==> src/rtl/cpu_pkg.sv <==
// rtl/cpu_pkg.sv - opcode, class, state and pc_src encodings shared by the sequencer and control_unit
package cpu_pkg;

    localparam logic [3:0] OP_ALU_MAX  = 4'd4;
    localparam logic [3:0] OP_BNE      = 4'd5;
    localparam logic [3:0] OP_LOAD     = 4'd6;
    localparam logic [3:0] OP_STORE    = 4'd7;
    localparam logic [3:0] OP_JUMP     = 4'd8;

    localparam logic [2:0] CLS_ALU     = 3'd0;
    localparam logic [2:0] CLS_BNE     = 3'd1;
    localparam logic [2:0] CLS_LOAD    = 3'd2;
    localparam logic [2:0] CLS_STORE   = 3'd3;
    localparam logic [2:0] CLS_JUMP    = 3'd4;
    localparam logic [2:0] CLS_ILLEGAL = 3'd5;

    localparam logic [2:0] ST_IDLE     = 3'd0;
    localparam logic [2:0] ST_FETCH    = 3'd1;
    localparam logic [2:0] ST_DECODE   = 3'd2;
    localparam logic [2:0] ST_EXEC     = 3'd3;
    localparam logic [2:0] ST_MEM      = 3'd4;
    localparam logic [2:0] ST_WB       = 3'd5;
    localparam logic [2:0] ST_HALT     = 3'd6;

    localparam logic [1:0] PC_NEXT     = 2'b00;
    localparam logic [1:0] PC_BRANCH   = 2'b01;
    localparam logic [1:0] PC_JUMP     = 2'b10;

    function automatic logic [2:0] op_class(input logic [3:0] op);
        if (op <= OP_ALU_MAX)    return CLS_ALU;
        else if (op == OP_BNE)   return CLS_BNE;
        else if (op == OP_LOAD)  return CLS_LOAD;
        else if (op == OP_STORE) return CLS_STORE;
        else if (op == OP_JUMP)  return CLS_JUMP;
        else                     return CLS_ILLEGAL;
    endfunction

endpackage

==> src/rtl/mem_watchdog.sv <==
// rtl/mem_watchdog.sv - counts consecutive memory wait cycles and flags expiry at LIMIT
module mem_watchdog #(
    parameter int LIMIT = 255
) (
    input  logic clk,
    input  logic rst,
    input  logic i_wait,
    input  logic i_clear,
    output logic o_expired
);

    localparam logic [15:0] LAST = 16'(LIMIT - 1);

    logic [15:0] r_count;

    // Expiry is flagged on the LIMIT-th waiting cycle, so a ready in that cycle clears i_wait and wins.
    assign o_expired = i_wait && (r_count == LAST);

    always_ff @(posedge clk or posedge rst) begin
        if (rst) begin
            r_count <= 16'd0;
        end else if (i_clear || o_expired) begin
            r_count <= 16'd0;
        end else if (i_wait) begin
            r_count <= r_count + 16'd1;
        end
    end

endmodule

==> src/rtl/multicycle_sequencer.sv <==
// rtl/multicycle_sequencer.sv - multi-cycle fetch/decode/execute/mem/write-back control FSM
module multicycle_sequencer
    import cpu_pkg::*;
#(
    parameter int MEM_TIMEOUT = 255,
    parameter int RET_W       = 16
) (
    input  logic             clk,
    input  logic             rst,
    input  logic [3:0]       opcode,
    input  logic             alu_zero,
    input  logic             imem_ready,
    input  logic             dmem_ready,
    output logic             imem_req,
    output logic             ir_load,
    output logic             dmem_req,
    output logic             dmem_we,
    output logic             alu_src,
    output logic             reg_write,
    output logic             mem_to_reg,
    output logic             pc_write,
    output logic [1:0]       pc_src,
    output logic             illegal_op,
    output logic             mem_err,
    output logic             retire,
    output logic [RET_W-1:0] retired_cnt
);

    logic [2:0]       r_state;
    logic [2:0]       r_class;
    logic             r_mem_err;
    logic [RET_W-1:0] r_retired_cnt;
    logic [2:0]       w_next_state;
    logic [2:0]       w_dec_class;
    logic             w_wait;
    logic             w_expired;

    assign w_dec_class = op_class(opcode);
    assign w_wait      = ((r_state == ST_FETCH) && !imem_ready) ||
                         ((r_state == ST_MEM) && !dmem_ready);
    assign mem_err     = r_mem_err;
    assign retired_cnt = r_retired_cnt;

    mem_watchdog #(.LIMIT(MEM_TIMEOUT)) u_watchdog (
        .clk       (clk),
        .rst       (rst),
        .i_wait    (w_wait),
        .i_clear   (!w_wait),
        .o_expired (w_expired)
    );

    always_comb begin
        w_next_state = r_state;
        imem_req     = 1'b0;
        ir_load      = 1'b0;
        dmem_req     = 1'b0;
        dmem_we      = 1'b0;
        alu_src      = 1'b0;
        reg_write    = 1'b0;
        mem_to_reg   = 1'b0;
        pc_write     = 1'b0;
        pc_src       = PC_NEXT;
        illegal_op   = 1'b0;
        retire       = 1'b0;
        case (r_state)
            ST_IDLE: w_next_state = ST_FETCH;
            ST_FETCH: begin
                imem_req = 1'b1;
                if (imem_ready) begin
                    ir_load      = 1'b1;
                    w_next_state = ST_DECODE;
                end else if (w_expired) begin
                    w_next_state = ST_HALT;
                end
            end
            ST_DECODE: begin
                if (w_dec_class == CLS_ILLEGAL) begin
                    illegal_op   = 1'b1;
                    pc_write     = 1'b1;
                    retire       = 1'b1;
                    w_next_state = ST_FETCH;
                end else begin
                    w_next_state = ST_EXEC;
                end
            end
            ST_EXEC: begin
                alu_src = (r_class != CLS_JUMP);
                case (r_class)
                    CLS_ALU:             w_next_state = ST_WB;
                    CLS_LOAD, CLS_STORE: w_next_state = ST_MEM;
                    CLS_BNE: begin
                        pc_write     = 1'b1;
                        pc_src       = alu_zero ? PC_NEXT : PC_BRANCH;
                        retire       = 1'b1;
                        w_next_state = ST_FETCH;
                    end
                    default: begin
                        pc_write     = 1'b1;
                        pc_src       = PC_JUMP;
                        retire       = 1'b1;
                        w_next_state = ST_FETCH;
                    end
                endcase
            end
            ST_MEM: begin
                dmem_req = 1'b1;
                alu_src  = 1'b1;
                dmem_we  = (r_class == CLS_STORE);
                if (dmem_ready) begin
                    if (r_class == CLS_STORE) begin
                        pc_write     = 1'b1;
                        retire       = 1'b1;
                        w_next_state = ST_FETCH;
                    end else begin
                        w_next_state = ST_WB;
                    end
                end else if (w_expired) begin
                    w_next_state = ST_HALT;
                end
            end
            ST_WB: begin
                reg_write    = 1'b1;
                mem_to_reg   = (r_class == CLS_LOAD);
                pc_write     = 1'b1;
                retire       = 1'b1;
                w_next_state = ST_FETCH;
            end
            ST_HALT: w_next_state = ST_HALT;
            default: w_next_state = ST_IDLE;
        endcase
    end

    always_ff @(posedge clk or posedge rst) begin
        if (rst) begin
            r_state       <= ST_IDLE;
            r_class       <= CLS_ALU;
            r_mem_err     <= 1'b0;
            r_retired_cnt <= '0;
        end else begin
            r_state <= w_next_state;
            if (r_state == ST_DECODE) begin
                r_class <= w_dec_class;
            end
            if (w_expired) begin
                r_mem_err <= 1'b1;
            end
            if (retire) begin
                r_retired_cnt <= r_retired_cnt + {{(RET_W-1){1'b0}}, 1'b1};
            end
        end
    end

endmodule

==> config.mk <==
export PLATFORM = ihp-sg13g2
export DESIGN_NAME = multicycle_sequencer
export DESIGN_NICKNAME = d
export VERILOG_FILES = /design/src/rtl/cpu_pkg.sv /design/src/rtl/mem_watchdog.sv /design/src/rtl/multicycle_sequencer.sv
export SDC_FILE = /design/constraint.sdc
export NUM_CORES = 1
export LEC_CHECK = 0
export BUFFER_PORTS_ARGS = -buffer_cell sg13g2_buf_1
export CORE_ASPECT_RATIO = 0.9
export CORE_MARGIN = 18
export CORE_UTILIZATION = 30
export CTS_CLUSTER_SIZE = 5
export DETAILED_ROUTE_END_ITERATION = 10
export HOLD_SLACK_MARGIN = 0.02
export PLACE_DENSITY = 0.59
export RECOVER_POWER = 100
export SLEW_MARGIN = 30
export SYNTH_ARGS = -nofsm -noshare
export SYNTH_HDL_FRONTEND = slang
export SYNTH_HIERARCHICAL = 1
export SYNTH_SLANG_ARGS = --single-unit
==> constraint.sdc <==
create_clock -name clk -period 1.95 [get_ports clk]
set_clock_uncertainty 0.15 [all_clocks]
set_input_delay 0.195 -clock clk [delete_from_list [all_inputs] [get_ports clk]]
set_output_delay 0.195 -clock clk [all_outputs]
set_load 0.05 [all_outputs]
==> flow_summary.json, run 1 <==
{
  "rows": 28,
  "clk_latency_ns": 0.22,
  "crit_buf_inv": 4,
  "crit_path_cell_trace": "buf_1, nand2b_1, nor2_2, nor4_2, buf_4, inv_1, buf_1",
  "avgSynthCellArea_sq_um": 16.92,
  "vias": 1729,
  "antenna_cells": 0,
  "synthMuxAreaShare": 0.009363,
  "die_x_microns": 155.8,
  "wl_per_cell_microns": 22.54,
  "cts_made_buffers": 9,
  "reg2reg_from": "r_state[2]",
  "path_class": "flop to output pin",
  "power.density_nw_per_um2": 599.1,
  "stdcell_count": 290,
  "detailed_place_hpwl_microns": 5065,
  "clockBufferDepth": 2,
  "synth-seq-cells": 39,
  "design.core.area_sq_um": 12650,
  "seq_area_frac_synth": 0.4930,
  "crit_start": "r_state[1]",
  "start_kind": "flop",
  "layout.nets": 300,
  "final_util": 0.3406,
  "cts.sinks": 39,
  "hold_viol": 0,
  "syn_to_final_growth_pct": 11.19,
  "timing.slew.headroom": 0.8873,
  "overflow": 0,
  "grt_max_degree": 9,
  "cp.arrival_ns": 1.47,
  "gr-usage-all-layers": 0.04279,
  "setup_violations": 0,
  "max_stage_delay_ns": 0.28,
  "synth_comb_area_leader": "simple AND/OR/NAND/NOR gates",
  "dp_cells": 275,
  "synth_xor_area_frac": 0.1161,
  "status": "finished clean",
  "h-tree-depth": 3,
  "syn-num-nets": 238,
  "crit_required_ns": 1.60,
  "crit_family": "buffers and inverters",
  "metal2_length_microns": 3321,
  "ys_types": 29,
  "die_area_sq_um": 22410,
  "portBuffers": 37,
  "antenna_found_initial": 0,
  "yosys_warnings": 4,
  "ir_drop_mv": 5.030,
  "cts_tree": "built",
  "root_buffer": "buf_4",
  "leakagePower_nw": 531.8,
  "hold_path_class": "primary input to flop",
  "cpMostUsedCell": "buf_1",
  "period_needed_ns": 1.814,
  "place_congestion": 0.4659,
  "path_clk_slew_ns": 0.04,
  "final_layout_size_suffix_gt1_frac": 0.05517,
  "first_global_vias": 1744,
  "dp_slack_ns": 0.1770,
  "rsz0062_at_grt": "yes",
  "fmax_ghz": 0.5514,
  "period_share": 0.9301,
  "synthSimpleGateAreaFrac": 0.2814,
  "die_h_microns": 143.8,
  "syn-instance-count": 229,
  "setup_ws_ns": 0.1363,
  "route.metal4.wl_microns": 166,
  "dr.pass1.iters": 4,
  "cp-end-kind": "output pin",
  "drc_errors": 0,
  "initial_core_util": 0.3064,
  "synthesis.area_sq_um": 3876,
  "tap_cells": 0,
  "routed_via_density": 5.962,
  "drtIter0Drc": 106,
  "hp-start": "opcode[1]",
  "drv_fanout": 0,
  "antenna_left": 0,
  "synth_compound_area_frac": 0.03743,
  "max-cap-violations": 0,
  "worst_slew_pin_slew_ns": 0.2826,
  "maxSlewViolCount": 0,
  "io_pins": 38,
  "wl_metal3_microns": 3049,
  "grt_pass1_wl_microns": 10530,
  "ff2ff_setup_slack_ns": 0.18,
  "crit_slowest_cell": "nor4_2",
  "crit_fanout": 7,
  "routed_wl_microns": 6537
}
power by group:
group / internal, W / total (W) / switching (W)
clock: 0.000171 / 0.000346 / 0.000175
sequential: 0.00126 / 0.00137 / 0.000105
combinational: 0.000277 / 0.000869 / 0.000592
total: 0.00171 / 0.00258 / 0.000872
routing by layer:
layer | part of all wire | global-route usage
Metal5 | 0 | 0
Metal4 | 0.025 | 0.0006317
Metal3 | 0.47 | 0.06880
Metal2 | 0.51 | 0.1065
Yosys cell counts:
cell type	n	area, sq um
buf_8	5	117.9
a21oi_2	1	14.52
nor3_2	1	16.33
nor2b_1	3	27.22
nand3_1	10	90.72
and2_1	4	36.29
a22oi_1	2	21.70
and4_1	2	29.03
or2_1	3	27.22
nand2b_1	6	54.43
o21ai_1	8	72.58
nor3_1	11	99.79
nor2_1	31	225.0
buf_1	2	14.52
nor4_2	2	43.55
xor2_1	13	188.7
nor2_2	1	10.89
mux2_1	2	36.29
and3_1	1	12.70
buf_2	1	9.072
inv_1	16	87.09
nor4_1	12	130.6
nand3b_1	6	76.20
xnor2_1	18	261.3
dfrbpq_1	39	1911
buf_4	1	14.52
nand4_1	10	108.9
a21oi_1	4	36.29
nand2_1	14	101.6
state kept, by name, summed over array words and instances (netlist names):
name / cells
retired_cnt: 16
r_state: 3
mem_err: 1
u_watchdog/r_count: 16
r_class: 3
worst paths after layout:
path / to / depth (start not counted)
setup reg to reg: u_watchdog/r_count[10] / 9
hold / removal: r_class[1] / 3
max in group asynchronous: retired_cnt[7] / 3
setup / recovery: retire / 7
min in group asynchronous: r_state[1] / 2
hold reg to reg: retired_cnt[15] / 1
cells in the final DEF (no fill, tap or decap), drive strengths merged, types with 4 or more instances in the layout:
cell type  netlist  routed
a21oi            5       5
nor4            14      14
dfrbpq          39      39
o21ai            8       8
nand3b           6       6
xnor2           18      18
xor2            13      13
nand3           10      10
nand2           14      14
nand4           10      10
and2             4       4
nor3            12      12
nand2b           6       6
nor2            32      32
buf              9      68
inv             16      17
final cells by class:
| class | instances | area [sq um] |
|---|---|---|
| fill | 848 | 8341 |
| sequential | 39 | 1911 |
| multi-input combinational | 165 | 1722 |
| timing repair buffer | 60 | 453.6 |
| clock buffer | 9 | 130.6 |
| inverter | 16 | 87.09 |
| clock inverter | 1 | 5.443 |
worst reg2reg max path: cells and delay by family (launching register included):
| kind | cells | stage delay (ns) |
|---|---|---|
| AO/OA/AOI/OAI | 1 | 0.17 |
| flip-flops | 1 | 0.24 |
| AND/OR/NAND/NOR | 7 | 0.90 |
| buffers and inverters | 1 | 0.18 |
metrics by stage:
step	hold WS [ns]	setup TNS, ns	power, W	area [sq um]
after floorplan	0.1406	0	0.002096	3876
after global placement	0.1181	0	0.002225	4122
after detailed placement	0.1183	0	0.002220	4122
after CTS	0.02277	0	0.002569	4275
after global routing	0.03308	-0.04286	0.002722	4309
final	0.02849	0	0.002581	4309
repair_timing:
item / in CTS / in global routing
hold buffers: 1 / 0
endpoints found under the hold margin: 1 / 0
setup buffers: 0 / 4
gates resized for setup: 0 / 1
setup endpoints to repair: 0 / 2
logic make-up (layout without fill, tap and decap cells):
family	after synthesis	in the layout
flip-flops	39	39
XOR/XNOR	31	31
AO/OA/AOI/OAI	15	15
multiplexers	2	2
AND/OR/NAND/NOR	117	117
buffers and inverters	25	86
(Power assumes the default switching activity.)
==> inputs of run 2 (changes only) <==
--- a/config.mk
+++ b/config.mk
@@ -5,12 +5,14 @@
 export SDC_FILE = /design/constraint.sdc
 export NUM_CORES = 1
 export LEC_CHECK = 0
+export ABC_AREA = 1
 export BUFFER_PORTS_ARGS = -buffer_cell sg13g2_buf_1
 export CORE_ASPECT_RATIO = 0.9
 export CORE_MARGIN = 18
 export CORE_UTILIZATION = 30
 export CTS_CLUSTER_SIZE = 5
 export DETAILED_ROUTE_END_ITERATION = 10
+export GPL_TIMING_DRIVEN = 0
 export HOLD_SLACK_MARGIN = 0.02
 export PLACE_DENSITY = 0.59
 export RECOVER_POWER = 100
==> run 2 against run 1 <==
Net effect: critical path type is now flop to flop; synthesized cell count is 4.8% higher; clock power is 1% higher; maximum frequency is 0.88% lower; critical endpoint is now retired_cnt[15].
==> flow_summary.json, run 2 <==
{
  "overflow": 0,
  "syn-instance-count": 240,
  "h-tree-depth": 3,
  "synth_xor_area_frac": 0.04718,
  "avgSynthCellArea_sq_um": 15.38,
  "syn_to_final_growth_pct": 16.95,
  "crit_required_ns": 1.91,
  "cp-end-kind": "flop",
  "yosys_warnings": 4,
  "antenna_found_initial": 0,
  "portBuffers": 37,
  "stdcell_count": 309,
  "place_congestion": 0.5056,
  "path_clk_slew_ns": 0.04,
  "crit_path_cell_trace": "inv_4, nor3_2, nand3_1, nand3_1, buf_8, buf_1, nand3_1, buf_4, nor3_2, nand3_1, xnor2_1",
  "fin_tns_setup_ns": 0,
  "synthesis.area_sq_um": 3692,
  "detailed_place_hpwl_microns": 5254,
  "synth_top_area_cell": "dfrbpq_1",
  "routed_wl_microns": 6570,
  "die_h_microns": 141.2,
  "dp_cells": 285,
  "synth.area.top_cells": "dfrbpq_1 (52%), inv_1 (6.0%), nor2_1 (5.9%)",
  "die_area_sq_um": 21600,
  "final_util": 0.3628,
  "cts.sinks": 39,
  "drtIter0Drc": 71,
  "setup_ws_ns": 0.1201,
  "max_stage_delay_ns": 0.25,
  "status": "finished clean",
  "timing.slew.headroom": 0.9038,
  "period_share": 0.9384,
  "synth_top_area_share": 0.5175,
  "ff2ff_setup_slack_ns": 0.12,
  "ir_drop_mv": 7.771,
  "wl_per_cell_microns": 21.26,
  "layout.nets": 319,
  "worst_slew_pin_slew_ns": 0.2413,
  "synth-main-ff-cell": "dfrbpq_1",
  "crit_family": "simple AND/OR/NAND/NOR gates",
  "cts_made_buffers": 9,
  "maxSlewViolCount": 0,
  "synth_comb_area_leader": "simple AND/OR/NAND/NOR gates",
  "crit_slowest_cell": "dfrbpq_1",
  "drc_errors": 0,
  "setup_violations": 0,
  "max-cap-violations": 0,
  "path_class": "flop to flop",
  "rows": 27,
  "ys_types": 28,
  "period_needed_ns": 1.830,
  "start_kind": "flop",
  "clockBufferDepth": 2,
  "io_pins": 38,
  "hold_viol": 0,
  "grt_max_degree": 9,
  "grt_pass1_wl_microns": 10680,
  "synthMuxAreaShare": 0,
  "dr.pass1.iters": 4,
  "power.density_nw_per_um2": 565.3,
  "synthTopCellsByCount": "inv_1 (41), dfrbpq_1 (39), nor2_1 (30), nor3_1 (20), nand2_1 (19)",
  "cts_tree": "built",
  "design.core.area_sq_um": 11900,
  "dp_slack_ns": 0.04330,
  "crit_fanout": 8,
  "synthMostInstantiatedCell": "inv_1",
  "synthSimpleGateAreaFrac": 0.2993,
  "gr-usage-all-layers": 0.04396,
  "first_global_vias": 1772,
  "syn-num-nets": 249,
  "initial_core_util": 0.3102,
  "routed_via_density": 5.463,
  "cp.arrival_ns": 1.79,
  "crit_buf_inv": 4,
  "root_buffer": "buf_4",
  "seq_area_frac_synth": 0.5175,
  "antenna_left": 0,
  "die_x_microns": 152.9,
  "mostFrequentLayoutCells": "buf_1 (55), inv_1 (41), dfrbpq_1 (38)",
  "drv_fanout": 0,
  "hold_path_class": "primary input to flop",
  "tap_cells": 0,
  "synth-seq-cells": 39,
  "antenna_cells": 0,
  "leakagePower_nw": 487.7,
  "nFillCells": 788,
  "clk_latency_ns": 0.22,
  "cpMostUsedCell": "nand3_1",
  "vias": 1688,
  "final_layout_size_suffix_gt1_frac": 0.1133,
  "synth_compound_area_frac": 0.05206,
  "fmax_ghz": 0.5465,
  "layout_commonest_cell": "buf_1"
}
==> run 2: cell count changes after synthesis, sizes merged, moves of 6 or more <==
| cell | previous run | this run |
|---|---|---|
| nor3 | 12 | 25 |
| buf | 9 | 3 |
| xnor2 | 18 | 9 |
| nor4 | 14 | 2 |
| nand2 | 14 | 24 |
| xor2 | 13 | 3 |
| nand4 | 10 | 4 |
| inv | 16 | 44 |
| nand3 | 10 | 18 |
| nand3b | 6 | 0 |
| nor2b | 3 | 10 |
==> run 2: worst paths after layout <==
| path | to | cells after the start | startpoint |
|---|---|---|---|
| min | r_class[1] | 3 | opcode[2] |
| max | retired_cnt[15] | 11 | r_state[1] |
| max reg2reg | retired_cnt[15] | 11 | r_state[1] |
| min in group asynchronous | u_watchdog/r_count[2] | 2 | rst |
| min reg2reg | retired_cnt[15] | 1 | retired_cnt[15] |
| max in group asynchronous | u_watchdog/r_count[3] | 4 | rst |
==> run 2: cells by family (layout without fill, tap and decap cells) <==
logic type                Yosys count  in the layout
AOI/OAI and AO/OA                  19             19
xor gates and xnor gates           12             12
buffers and inverters              47            116
DFF                                39             39
and+or+nand+nor                   123            123
==> run 2: worst register-to-register path, delay by kind of cell (launching register included) <==
| kind | cells | stage delay (ns) |
|---|---|---|
| simple gates | 6 | 0.79 |
| xor+xnor | 1 | 0.11 |
| flops | 1 | 0.25 |
| buf+inv | 4 | 0.42 |
==> run 2: power breakdown <==
part	switching (W)	internal [W]	total (W)
combinational	0.000523	0.000248	0.000771
sequential	0.0000770	0.00124	0.00132
clock	0.000179	0.000171	0.000350
total	0.000779	0.00166	0.00244
==> run 2: metrics by stage <==
stage / total power, W / instance area (sq um) / hold slack, ns
after floorplan: 0.001897 / 3700 / 0.1350
after global placement: 0.002065 / 3968 / 0.1217
after detailed placement: 0.002084 / 4026 / 0.1231
after CTS: 0.002441 / 4228 / 0.02511
after global routing: 0.002564 / 4318 / 0.03467
final: 0.002441 / 4318 / 0.02839
==> run 2: timing repair <==
action	in CTS	in global routing
hold endpoints to repair	3	0
hold buffers	4	0
setup endpoints to repair	0	15
gates resized for setup	0	4
setup buffers	0	10
==> run 2: metal layers <==
metal / up-vias / routed length [microns] / GRT usage
Metal1: 943 / - / -
Metal2: 729 / 3396 / 0.1059
Metal3: 16 / 3091 / 0.07409
Metal4: 0 / 81 / 0
Metal5: - / 0 / 0
==> run 2: final cells by class <==
cell class,instances,area [sq um],share of cell area
plain buffers,3,54.43,0.01261
inverters,44,257.6,0.05966
clock buffers,9,130.6,0.03025
multi-input cells,154,1486,0.3441
flip-flops and latches,39,1912,0.4429
repair buffers,59,471.7,0.1092
clock inverters,1,5.443,0.001261
